--- src/rtl/pkt_ff_arb_pkg.sv ---
// Shared types and helpers for the packet FIFO write-side arbiter.
package pkt_ff_arb_pkg;

    localparam int unsigned MAX_SRC   = 8;
    localparam int unsigned MAX_SEL_W = 3;

    typedef enum logic [1:0] {
        IDLE = 2'd0,
        XFER = 2'd1,
        DROP = 2'd2
    } state_t;

    // Rotate the request vector so bit 0 is the source right after 'last'.
    function automatic logic [MAX_SRC-1:0] rr_rotate(
        input logic [MAX_SRC-1:0] req,
        input int unsigned        num,
        input int unsigned        last
    );
        logic [MAX_SRC-1:0] rot;
        rot = '0;
        for (int unsigned k = 0; k < MAX_SRC; k++) begin
            if (k < num) begin
                rot[MAX_SEL_W'(k)] = req[MAX_SEL_W'((last + 1 + k) % num)];
            end
        end
        return rot;
    endfunction

endpackage

--- src/rtl/pkt_rr_arb.sv ---
// Combinational round-robin selector: first requester after 'last', cyclically.
module pkt_rr_arb
    import pkt_ff_arb_pkg::*;
#(
    parameter  int unsigned NUM_SRC = 4,
    localparam int unsigned SEL_W   = $clog2(NUM_SRC)
) (
    input  logic [NUM_SRC-1:0] req,
    input  logic [SEL_W-1:0]   last,
    output logic [SEL_W-1:0]   gnt_idx,
    output logic               gnt_vld
);

    logic [MAX_SRC-1:0] req_ext;
    logic [MAX_SRC-1:0] rot;

    // Pick the lowest set bit of the rotated vector and map it back to a source index.
    always_comb begin
        req_ext                = '0;
        req_ext[NUM_SRC-1:0]   = req;
        rot                    = rr_rotate(req_ext, NUM_SRC, 32'(last));
        gnt_vld                = 1'b0;
        gnt_idx                = '0;
        for (int unsigned k = 0; k < MAX_SRC; k++) begin
            if (!gnt_vld && rot[MAX_SEL_W'(k)]) begin
                gnt_vld = 1'b1;
                gnt_idx = SEL_W'((32'(last) + 1 + k) % NUM_SRC);
            end
        end
    end

endmodule

--- src/rtl/pkt_ff_wr_arb.sv ---
// Packet-granular round-robin arbiter sharing one FIFO write port between sources.
module pkt_ff_wr_arb
    import pkt_ff_arb_pkg::*;
#(
    parameter  int unsigned NUM_SRC   = 4,
    parameter  int unsigned DATA_W    = 32,
    parameter  int unsigned STALL_MAX = 255,
    parameter  int unsigned CNT_W     = 16,
    localparam int unsigned SEL_W     = $clog2(NUM_SRC)
) (
    input  logic                      clk,
    input  logic                      rst_n,
    input  logic [NUM_SRC-1:0]        src_valid,
    input  logic [NUM_SRC-1:0]        src_sop,
    input  logic [NUM_SRC-1:0]        src_eop,
    input  logic [NUM_SRC-1:0]        src_error,
    input  logic [NUM_SRC*DATA_W-1:0] src_data,
    output logic [NUM_SRC-1:0]        src_ready,
    input  logic                      ff_full,
    output logic                      ff_valid,
    output logic                      ff_sop,
    output logic                      ff_eop,
    output logic                      ff_error,
    output logic [DATA_W-1:0]         ff_data,
    output logic [CNT_W-1:0]          drop_cnt
);

    localparam int unsigned STALL_W = 16;

    state_t             state;
    logic [SEL_W-1:0]   grant;
    logic [SEL_W-1:0]   last;
    logic [STALL_W-1:0] stall_cnt;
    logic [SEL_W-1:0]   arb_idx;
    logic               arb_vld;
    logic [NUM_SRC-1:0] elig;
    logic               accept;
    logic               stall_hit;
    logic [CNT_W-1:0]   drop_nxt;
    logic [DATA_W-1:0]  data_arr [NUM_SRC];

    for (genvar i = 0; i < NUM_SRC; i++) begin : g_unpack
        assign data_arr[i] = src_data[i*DATA_W +: DATA_W];
    end

    // Only a valid start-of-packet beat may win arbitration.
    assign elig = src_valid & src_sop;

    pkt_rr_arb #(
        .NUM_SRC (NUM_SRC)
    ) u_rr (
        .req     (elig),
        .last    (last),
        .gnt_idx (arb_idx),
        .gnt_vld (arb_vld)
    );

    // Ready goes only to the granted source; DROP drains regardless of FIFO space.
    always_comb begin
        src_ready = '0;
        case (state)
            XFER:    src_ready[grant] = ~ff_full;
            DROP:    src_ready[grant] = 1'b1;
            default: src_ready = '0;
        endcase
    end

    assign accept    = src_valid[grant] & src_ready[grant];
    assign stall_hit = (stall_cnt == STALL_W'(STALL_MAX - 1));
    assign drop_nxt  = (drop_cnt == {CNT_W{1'b1}}) ? drop_cnt : drop_cnt + CNT_W'(1);

    // Packet sequencer: grant hold, beat forwarding, stall abort and drop drain.
    always_ff @(posedge clk or negedge rst_n) begin
        if (!rst_n) begin
            state     <= IDLE;
            grant     <= '0;
            last      <= SEL_W'(NUM_SRC - 1);
            stall_cnt <= '0;
            drop_cnt  <= '0;
            ff_valid  <= 1'b0;
            ff_sop    <= 1'b0;
            ff_eop    <= 1'b0;
            ff_error  <= 1'b0;
            ff_data   <= '0;
        end else begin
            ff_valid <= 1'b0;
            ff_sop   <= 1'b0;
            ff_eop   <= 1'b0;
            ff_error <= 1'b0;
            ff_data  <= '0;
            case (state)
                IDLE: begin
                    stall_cnt <= '0;
                    if (arb_vld) begin
                        grant <= arb_idx;
                        state <= XFER;
                    end
                end
                XFER: begin
                    if (accept) begin
                        ff_valid  <= 1'b1;
                        ff_sop    <= src_sop[grant];
                        ff_eop    <= src_eop[grant];
                        ff_error  <= src_error[grant];
                        ff_data   <= data_arr[grant];
                        stall_cnt <= '0;
                        if (src_error[grant]) begin
                            drop_cnt <= drop_nxt;
                        end
                        if (src_eop[grant]) begin
                            state <= IDLE;
                            last  <= grant;
                        end else if (src_error[grant]) begin
                            state <= DROP;
                        end
                    end else if (ff_full) begin
                        if (stall_hit) begin
                            // Abort beat makes the FIFO rewind; it needs no free slot.
                            ff_valid  <= 1'b1;
                            ff_error  <= 1'b1;
                            stall_cnt <= '0;
                            drop_cnt  <= drop_nxt;
                            state     <= DROP;
                        end else begin
                            stall_cnt <= stall_cnt + STALL_W'(1);
                        end
                    end
                end
                DROP: begin
                    if (accept && src_eop[grant]) begin
                        state <= IDLE;
                        last  <= grant;
                    end
                end
                default: state <= IDLE;
            endcase
        end
    end

endmodule

--- config.mk ---
export PLATFORM = ihp-sg13g2
export DESIGN_NAME = pkt_ff_wr_arb
export DESIGN_NICKNAME = d
export VERILOG_FILES = /design/src/rtl/pkt_ff_arb_pkg.sv /design/src/rtl/pkt_rr_arb.sv /design/src/rtl/pkt_ff_wr_arb.sv
export SDC_FILE = /design/constraint.sdc
export NUM_CORES = 1
export LEC_CHECK = 0
export ABC_AREA = 1
export BUFFER_PORTS_ARGS = -buffer_cell sg13g2_buf_4
export CAP_MARGIN = 10
export CORE_UTILIZATION = 49
export DETAILED_ROUTE_END_ITERATION = 6
export PLACE_DENSITY = 0.82
export SETUP_SLACK_MARGIN = 0.4
export SYNTH_ARGS = -nofsm -noshare
export SYNTH_HDL_FRONTEND = slang
export SYNTH_HIERARCHICAL = 1
export SYNTH_SLANG_ARGS = --single-unit
--- constraint.sdc ---
create_clock -name clk -period 2.1 [get_ports clk]
set_input_delay 0.42 -clock clk [delete_from_list [all_inputs] [get_ports clk]]
set_output_delay 0.42 -clock clk [all_outputs]
set_load 0.1 [all_outputs]
* Word-level counts from Yosys, hierarchy flattened
Index checks and enable logic that the tools add are counted.
** Storage, ports and cells
- Bits in registers :: 74
- Latch bits :: 0
- Memory bits (writable) :: 0
- Memory bits (read-only) :: 0
- Input bits :: 147
- Output and inout bits :: 56
- Logic and storage cells :: 123
- Memories :: 0
** Operators by class
- $add $sub $neg :: 6
- Multipliers :: 0
- Divide/modulo/power cells :: 0
- Order comparisons :: 7
- Equal/unequal tests :: 12
- Shift operators :: 0
- Mux-type cells :: 65
- Bitwise gates (word level) :: 5
- Reductions and logical operators :: 18
** Operators with widths (count)
- $mux W16 :: 8
- $mux W32 :: 4
- $bmux W32 S2 :: 1
- $add A16 B1 Y16 const B :: 2
- $pmux W16 S2 :: 1
- $mux W2 :: 14
- $mux W1 :: 24
- $bmux W1 S2 :: 9
- $eq A16 B16 Y1 const B :: 1
- $eq A16 B8 Y1 const B :: 1
- $lt A2 B4 Y1 const B :: 4
- $and A4 B4 Y4 :: 2
- $ne A2 B2 Y1 const B :: 4
- $pmux W4 S2 :: 1
- $reduce_and A4 Y1 :: 2
- $reduce_bool A2 Y1 :: 4
- $ne A3 B3 Y1 const B :: 2
- $pmux W2 S3 :: 1
- $logic_and A1 B1 Y1 :: 5
- $reduce_and A5 Y1 :: 1
- $add A2 B1 Y2 const B :: 2
- $add A2 B2 Y2 const B :: 2
- $ne A4 B4 Y1 const B :: 1
- $pmux W2 S2 :: 1
- other kinds (13) :: 16

* Longest topological paths before layout
Gate-level depths: netlist of run 1.
- Depth in word-level cells :: 15
- Depth in mapped cells :: 13
- Gate-level depth less buffers :: 13

* Modules after synthesis
The synthesis of run 1 kept the hierarchy.
** By module, submodules not included
- pkt_ff_wr_arb :: instances 1, cells an instance 440, area each 6854.0 um^2, seq. area each 3625.2 um^2
- pkt_rr_arb :: instances 1, cells an instance 48, area each 469.9 um^2, seq. area each 0.0 um^2

* Worst setup path before layout of run 1
Ideal clock, no wire load.
- Path type :: reg2reg
- Start point :: register drop_cnt[0]
- End point :: register drop_cnt[0]
- Setup time :: 0.119 ns
- Arrival time :: 1.925 ns
- Required time :: 1.981 ns
- Path slack :: 0.056 ns
- Stages on the path, launching flop included :: 13
- Path buffers :: 2
- Period minus slack after synthesis :: 2.044 ns
- Path through :: dfrbpq_1 nand2_2 nor3_2 nand4_1 nor3_2 nand3_1 nor3_2 nand3_1 buf_4 nand2_2 buf_8 nand2_1 nand2_1
** On the way
- Word-level cells in the longest chain between the ends :: 5
- Elaborated cells between the ends (all ways) :: 7
- Those cells by class :: 1 x add/sub; 1 x eq/ne; 5 x mux
** Ends and longest elaborated chain
- start, declared :: line pkt_ff_wr_arb.sv:25 : output logic [CNT_W-1:0] drop_cnt
- start signal, assigned :: line pkt_ff_wr_arb.sv:108 : drop_cnt <= drop_nxt;
- start signal, assigned :: line pkt_ff_wr_arb.sv:122 : drop_cnt <= drop_nxt;
- $add A16 B1 Y16 / $eq A16 B16 Y1 (equally long branches) :: line pkt_ff_wr_arb.sv:70 : assign drop_nxt = (drop_cnt == {CNT_W{1'b1}}) ? drop_cnt : drop_cnt + CNT_W'(1);
- $mux W16 (*) :: line pkt_ff_wr_arb.sv:70
- $mux W16 :: line pkt_ff_wr_arb.sv:117 : if (stall_hit) begin
- $mux W16 :: line pkt_ff_wr_arb.sv:116 : end else if (ff_full) begin
- $mux W16 (*) :: line pkt_ff_wr_arb.sv:100 : if (accept) begin
Every way passes the cells marked *; elsewhere a longest branch is shown, timed or not. The select of a mux whose other input is x is not followed.
A chain may end at the register's enable or synchronous reset.

* Final worst setup path of run 1
- Start point :: register state[0]
- End point :: output port src_ready[3]
** On the way
- Word-level cells in the longest chain between the ends :: 2
- Elaborated cells between the ends (all ways) :: 3
- Those cells by class :: 2 x eq/ne; 1 x mux
** Ends and longest elaborated chain
- start, declared :: line pkt_ff_wr_arb.sv:30 : state_t state;
- start signal, assigned :: line pkt_ff_wr_arb.sv:75 : state <= IDLE;
- start signal, assigned :: line pkt_ff_wr_arb.sv:96 : state <= XFER;
- start signal, assigned :: line pkt_ff_wr_arb.sv:111 : state <= IDLE;
- $eq A2 B2 Y1 / $eq A2 B1 Y1 (equally long branches) :: line pkt_ff_wr_arb.sv:61 : case (state)
- $pmux W4 S2 (*) :: line pkt_ff_wr_arb.sv:61
- end, declared :: line pkt_ff_wr_arb.sv:18 : output logic [NUM_SRC-1:0] src_ready,
Every way passes the cells marked *; elsewhere a longest branch is shown, timed or not.

==> results.txt, run 1 <==
- Biggest area contributors in the synthesized netlist: dfrbpq_1 (49%), a22oi_1 (10%), nand2_1 (6.7%)
- Mean area per synthesized cell: 15.0 um2
- The cell count after synthesis came out at 488.
- Summed over all failing endpoints, the final setup total negative slack is 0 ps.
- Most used DFF post-synth: dfrbpq_1
* Share of the synthesized area in the top cell type: 49.5%
- The flow inserted 0 tap cells.
- First DRT Iteration DRCs: approximately 270
* Final setup violation count: 0
- Overall power consumption after layout is estimated at 5.45 mW.
- On the final layout, the worst hold slack is 275 ps.
* Fillers: about 590
- Leftover overflow at the end of global routing: 0
- The die is 157 um tall.
* Floorplan core area: 14300 um2
- Final core utilization: 77.3%
* Number of buffers created by CTS: 17
* Number of diodes added for antenna fixing: 0
- Minimum setup slack in the final design: between 400 and 500 ps
* Post-route Metal2 wirelength: 11400 um
* Count of nets left with antenna violations after detail routing: 0
- Layout cell share with drive strength beyond 1: a little over a third
* Setup clock skew after layout: 4.73 ps
- Count of yosys warnings during synthesis: 4
- Lkg Pwr: roughly 300 nW
* Cts-stage hold buffer count: 0
* Fin crit share: 76.9%
- Top Layer Used: Metal4
- The hold violation total from the final report came to 0.
* Worst setup path startpoint: state[0]$_DFFE_PN0P_
* Routability-driven placement congestion ratio: 0.610
- Post-Syn Area: 7330 um2
- Overall routing resource usage: 11.4%
- During placement, the flow inserted port buffers numbering ~200.
- The worst setup path is launched from a register.
* Worst slew margin: approximately nine tenths
* Number of global-route vias before repair: between 4000 and 5000
- Path class of the lowest-slack min-delay path: input pin to async pin
* Maximum clock insertion buffer count: 2
- Pin placement for this block handled 203 I/O pins.
- Source-to-sink clock delay at the later pin of the worst-skew pair: 340 ps
* NumNets Final: 892
- Via total after detailed routing: 4461
- Wirelength per Cell: 27.7 um
* Area growth, synth to finish: 50.7%
* Post-synthesis cell type with the largest combined area: dfrbpq_1
- Number of violations of the max-capacitance limit: 0
- The first global-routing pass estimated around 31000 um of wire.
* Setup repair after global routing missed its margin: yes
* Data required time at the worst endpoint: 1680 ps
* Cell types with the highest counts after synthesis: dfrbpq_1 (74), a22oi_1 (68), nand2_1 (68)
* Netlist cell types: 29
* Worst Setup Slack post-DPL: 41.2 ps
- After detailed routing, the number of remaining DRC violations is 0.
- Counting I/O delays and the setup requirement, the final critical path takes 1620 ps.
- Critical path type: register to output pin
* Aggregate routed wire length: 21000 um
- Sequential elements use between 40% and 50% of the synthesized area.
- Metal3 wire len: 8830 um
* Critical Path End: src_ready[3]
- Dividing the detail-routed via count by the number of cells gives around 5.9.
- Worst supply voltage drop on vdd: around 6600 uV
- Synthesis inferred 74 register bits.
- Largest net degree at the start of global routing: 17
* Total length of routed Metal4 wires: 782 um
* Number of iterations in the first detailed-routing pass: 4
- Dpl hpwl: approximately 17000 um
- Antenna violations before repair: 0
- Number of max-slew violations in the final report: 0
- Counting every sink on the clock net gives 74.
- Along the worst path, the maximum fanout reaches 6.
- The floorplan has 31 rows.
- H-tree Lvls: 4
- From left edge to right edge, the die measures 157 um.
- Result of the run: finished, violations left
- STA puts the critical path data arrival time at 1200 ps.
- The checks that failed: max-fanout violations.
* TritonCTS clock tree: built
- The tree is rooted in a buf_4.
* Reg-to-reg endpoint: drop_cnt[7]$_DFFE_PN0P_
* Initial core utilization: a little over 50%
- The number of cells on the worst reg-to-reg path is 11.
- Synth Net Count: 635
- For this design the ratio of total power to cell area is around 490 nW/um2.
- In this run the critical register-to-register path is launched from drop_cnt[1]$_DFFE_PN0P_.
- R2r setup slk: 510 ps
- Type of destination of the critical path: output pin
- Area of the die: approximately 25000 um2
* CTS clock-pin slew for the worst setup and hold paths: 30 ps
- Static timing analysis puts the maximum clock frequency at 619 MHz.
* Pin slew with the least headroom to its limit: 299 ps
- Yosys instantiated no cell more often than dfrbpq_1.
- Number of max-fanout violations in the final report: 1
[routing by layer]
metal,up-vias,global-route usage (%)
Metal1,2281,-
Metal2,2050,29.8
Metal3,130,17.0
Metal4,0,0.239
Metal5,-,0
[power breakdown]
| group | switching, mW | internal [mW] | total (mW) |
|---|---|---|---|
| Combinational | 1.43 | 0.711 | 2.14 |
| Sequential | 0.0914 | 2.20 | 2.29 |
| Clock | 0.392 | 0.631 | 1.02 |
| Total | 1.91 | 3.54 | 5.45 |
[worst min-delay path by stage]
stage / start / end / slack [ps] / cells past startpoint
after detailed placement: last[1]$_DFFE_PN1P_ / last[1]$_DFFE_PN1P_ / 290 / 2
after CTS: rst_n / ff_data[26]$_DFF_PN0_ / 270 / 1
after floorplan: last[0]$_DFFE_PN1P_ / last[0]$_DFFE_PN1P_ / 270 / 2
after global placement: last[0]$_DFFE_PN1P_ / last[0]$_DFFE_PN1P_ / 280 / 2
final: rst_n / stall_cnt[13]$_DFFE_PN0P_ / 280 / 1
after global routing: rst_n / ff_data[26]$_DFF_PN0_ / 250 / 1
[cells by family (layout without fill, tap and decap cells)]
kind of cell              Yosys count  in the layout  synth area share (%)
and+or+nand+nor                   201            201                  23.3
AOI/OAI and AO/OA                 128            128                  17.7
DFF                                74             74                  49.5
muxes                               1              1                 0.248
buffers and inverters              73            343                  7.09
xor gates and xnor gates           11             11                  2.18
[sequential cells by signal (all words and copies together) (netlist names)]
register,flops
last,2
ff_error,1
state,2
ff_data,32
ff_eop,1
grant,2
ff_valid,1
stall_cnt,16
ff_sop,1
drop_cnt,16
[final cells by class]
class	count	area (um2)	area share (%)
Clock inverter	6	32.7	0.296
Clock buffer	26	457	4.14
Sequential cell	74	3630	32.9
Inverter	51	296	2.68
Timing Repair Buffer	260	3400	30.8
Multi-Input combinational cell	341	3220	29.2
[through the flow]
step | instance area [um2] | cells
2_1_floorplan | 7330 | 488
3_3_place_gp | 10400 | 715
3_5_place_dp | 10400 | 715
4_1_cts | 10900 | 753
5_1_grt | 11000 | 758
6_report | 11000 | 758
[worst max-delay path, stage by stage, from the launching register on]
cell	delay, ps
dfrbpq_1	210
inv_1	140
nor3_2	140
a21oi_2	90
nor2_1	90
buf_4	190
[cells in the final DEF, fill, tap and decap left out, drive strengths merged, types with 2 or more instances in the layout]
master / n
nand3: 33
nor2: 42
nor3: 22
xor2: 5
buf: 286
a22oi: 68
nand4: 6
a21oi: 47
nand2: 79
nand3b: 2
dfrbpq: 74
inv: 57
o21ai: 12
nand2b: 2
nor2b: 12
xnor2: 6
[what timing repair did]
action                                  4_1_cts  5_1_grt
gates resized for setup                       2       17
endpoints found under the setup margin       16       40
setup buffers                                 6        5
pin swaps                                     6        5
Note: power is estimated with default switching activity, not from simulation.
==> run 2, diff against run 1 <==
ABC_AREA = 0   (was 1)
clock period = 1.55 ns   (was 2.1 ns; I/O delays follow)
==> run 2 against run 1 <==
  * The run still ends with max-fanout violations unresolved
  * Power is 60% higher
  * Utilization is 4.1 points higher
  * Synthesized area decreased by 0.40%
  * Critical path type unchanged
==> results.txt, run 2 <==
* Root Buffer Master: buf_4
- Area growth, synth to finish: 58.7%
- Cells after Synth: 337 (-31%)
* Cell Chain, Critical Path: nand2b_1 > o21ai_1 > nor2b_2 > nor2b_2 > buf_8
- Number of max-slew violations in the final report: 0 (unchanged)
* Final setup violation count: 0 (unchanged)
- Antenna violations before repair: 0 (unchanged)
- The diode insertion count for antenna repair is 0 (unchanged).
* Pin slew with the least headroom to its limit: 279 ps (-19.8 ps)
- In this design, the critical path's most frequently occurring cell is nor2b_2.
* Count of yosys warnings during synthesis: 4 (unchanged)
* Type of destination of the critical path: output pin
* Part of the total power dissipated in combinational logic: 46.9% (+7.7 points)
* Cts-stage hold buffer count: 0 (unchanged)
* Number of buffers created by CTS: 17 (unchanged)
- Top flop regs: ff_data: 32 flops, drop_cnt: 16 flops, stall_cnt: 16 flops
- Top library cells by usage in the layout, fill and taps aside: buf_4 (201), dfrbpq_1 (62), buf_1 (48), mux4_1 (36)
* Crit path buf inv count: 1 (-1)
- Switching part of the total: 30.6% (-4.5 points)
* Clock group share of total power: 16.0% (-2.8 points)
- Largest net degree at the start of global routing: 17 (unchanged)
- The number of global-route vias before repair came to 3847 (-14%).
- Count of nets left with antenna violations after detail routing: 0 (unchanged)
* Worst slew margin: 88.9% (+0.79 points)
* Maximum clock insertion buffer count: 2 (unchanged)
- Failing checks: max-fanout violations
- Dividing the final minimum period by the clock period gives 99.4%.
- First-pass GRT wire length: 28400 um (-9.6%)
- Number of violations of the max-capacitance limit: 0 (unchanged)
* Source-to-sink clock delay at the later pin of the worst-skew pair: 330 ps (about the same)
- Mean area per synthesized cell: 21.7 um2 (+44%)
- Total instance count after detailed placement: 557 (-22%)
* Layout cell share with drive strength beyond 1: 47.7% (+13 points)
* Share of the synthesized area in the top cell type: 49.7% (+0.18 points)
* Synth Net Count: 484 (-24%)
* Switching power: 2.66 mW (+39%)
* Worst supply voltage drop on vdd: 6440 uV (-2.9%)
* Netlist cell types: 33 (+14%)
- By area the synthesized netlist is led by dfrbpq_1 (50%), mux4_1 (19%), nor2b_1 (5.2%).
- Input/output buffers: 202 (unchanged)
* TritonCTS clock tree: built
- The number of fillers in the final layout came to 472 (-20%).
- The library cell used most frequently in the layout, excluding fill and tap cells, is buf_4.
- H-tree Lvls: 4 (unchanged)
* Peak per-stage delay on the critical path: 190 ps (-20 ps)
* Design internal power: 6.05 mW (+71%)
* Via density per instance: 5.86 (-0.44%)
- NumNets Final: 752 (-16%)
* Lkg Pwr: 299 nW (-2.0%)
- Number of hold violations in the final report: 0 (unchanged)
- The number of sinks driven by the clock tree was 74 (unchanged).
- Count of standard-cell rows: 31 (unchanged)
* Proportion of power drawn by flip-flops and latches: 37.1% (-4.9 points)
- The routability-driven placement congestion ratio came to 0.648 (+6.2%).
- The wire length after detailed routing is 20300 um (-3.2%).
* Slowest-stage cell, CP: dfrbpq_2
* Data required time at the worst endpoint: 1240 ps (-440 ps)
- Wirelength per Cell: 32.9 um (+19%)
* Largest reg by FF count: ff_data
- The data arrival time of the critical path was 1230 ps (+30 ps).
* I/O Pins: 203 (unchanged)
- The global-route usage over all layers is 10.6% (-0.74 points).
- The flip-flop count of the largest register after layout is 32 (unchanged).
- #FFs+latches synth: 74 (unchanged)
* CTS clock-pin slew for the worst setup and hold paths: 30 ps (about the same)
- The overall die area was 24700 um2 (-0.31%).
- STA classifies the critical path startpoint as a register.
* Post-synthesis cell type with the largest combined area: dfrbpq_1
* Number of iterations in the first detailed-routing pass: 4 (unchanged)
- Final period demand of the worst path: 1540 ps
* Worst hold slack: 286 ps (+11.2 ps)
- The core area is 14200 um2 (-0.39%).
- Tap cells: 0 (unchanged)
- Result of the run: finished, violations left
- The path class of the tightest hold or removal check is register to register.
- Power per unit of standard cell area: 752 nW/um2 (+52%)
* First DRT Iteration DRCs: 221 (-18%)
- Post-Syn Area: 7300 um2 (-0.40%)
- Maximum fanout along the worst path: 4 (-2)
- Via total after detailed routing: 3621 (-19%)
- Final core utilization: 81.4% (+4.1 points)
- Number of max-fanout violations in the final report: 1 (unchanged)
- CP delay by family, top: simple AND/OR/NAND/NOR gates
- Maximum clock frequency: 649 MHz
- Setup repair after global routing could not meet its margin everywhere.
- Among all cell types in the netlist, the one instantiated most often is dfrbpq_1.
* Dpl hpwl: 15500 um (-10%)
* Chip height: 157 um (-0.16%)
- Detailed-route DRC error count: 0 (unchanged)
* Most used DFF post-synth: dfrbpq_1
- The width of the chip is 157 um (-0.16%).
* Leftover overflow at the end of global routing: 0 (unchanged)
- The critical path is of the register to output pin type.
- Cell types with the highest counts after synthesis: dfrbpq_1 (74), nor2b_1 (42), mux4_1 (36)
* Initial core utilization: 51.3% (about the same)
- Sequential area share after synthesis: 49.7% (+0.18 points)
- Setup clock skew after layout: 4.57 ps (-0.153 ps)
* Non-filler instance count after layout: 618 (-18%)
[run 2: changes by cell type in the layout (fill, tap and decap cells not counted), moves of 9 or more]
cell,delta
nor2_1,-22
nand3_1,-20
nor2b_2,+12
a22oi_1,-66
inv_1,-40
buf_8,+11
mux4_1,+36
nor3_1,-15
xnor2_1,+11
a21oi_1,-39
nand2_1,-55
and2_1,+9
nor2b_1,+19
buf_1,-9
[run 2: layer usage]
metal / wire, um / global-route usage, % / up-vias
Metal5: 17 / 0 / -
Metal4: 587 / 0 / 2
Metal3: 9040 / 17.7 / 93
Metal2: 10700 / 25.7 / 1675
Metal1: - / - / 1851
[run 2: area by class of cell]
| class | instances | area [um2] | share of cell area (%) |
|---|---|---|---|
| Multi-Input combinational cell | 230 | 3480 | 30.1 |
| Clock buffer | 26 | 457 | 3.95 |
| Clock inverter | 6 | 32.7 | 0.282 |
| Timing Repair Buffer | 272 | 3910 | 33.7 |
| Inverter | 10 | 56.2 | 0.486 |
| Sequential cell | 74 | 3650 | 31.5 |
[run 2: kinds of logic after synthesis]
family,synth area share [%]
compound gates,3.33
xor+xnor,5.37
buf+inv,4.08
flops,49.7
mux,20.0
simple gates,17.5
[run 2: final timing paths]
path                                    startpoint                  endpoint  slack, ps  depth (start not counted)
min                        drop_cnt[3]$_DFFE_PN0P_   drop_cnt[3]$_DFFE_PN0P_        290                          1
max reg2reg                   state[0]$_DFFE_PN0P_  drop_cnt[12]$_DFFE_PN0P_         30                          9
min in group asynchronous                    rst_n   drop_cnt[4]$_DFFE_PN0P_        320                          2
max in group asynchronous                    rst_n  drop_cnt[12]$_DFFE_PN0P_        870                          3
max                           state[1]$_DFFE_PN0P_              src_ready[0]          9                          5
min reg2reg                drop_cnt[3]$_DFFE_PN0P_   drop_cnt[3]$_DFFE_PN0P_        290                          1
[run 2: per-stage QoR]
step,cell area (um2),total power [mW],setup slack [ps],TNS [ps]
6_report,11600,8.71,8.62,0
5_1_grt,11600,9.01,-80.7,-607
3_3_place_gp,10300,6.57,69.5,0
2_1_floorplan,7390,5.84,149,0
3_5_place_dp,10300,6.64,53.5,0
4_1_cts,11200,8.28,50.1,0
[run 2: power groups by stage]
stage	clock network, mW	logic [mW]	registers (mW)
2_1_floorplan	0	1.89	3.95
6_report	1.39	4.09	3.23
3_3_place_gp	0	3.33	3.24
4_1_cts	1.41	3.66	3.22
5_1_grt	1.50	4.25	3.25
3_5_place_dp	0	3.39	3.25
[run 2: timing repair]
action / in CTS / in global routing
setup buffers: 19 / 10
pin swaps: 15 / 9
gates resized for setup: 47 / 36
setup endpoints to repair: 66 / 73
hold endpoints to repair: 0 / 0
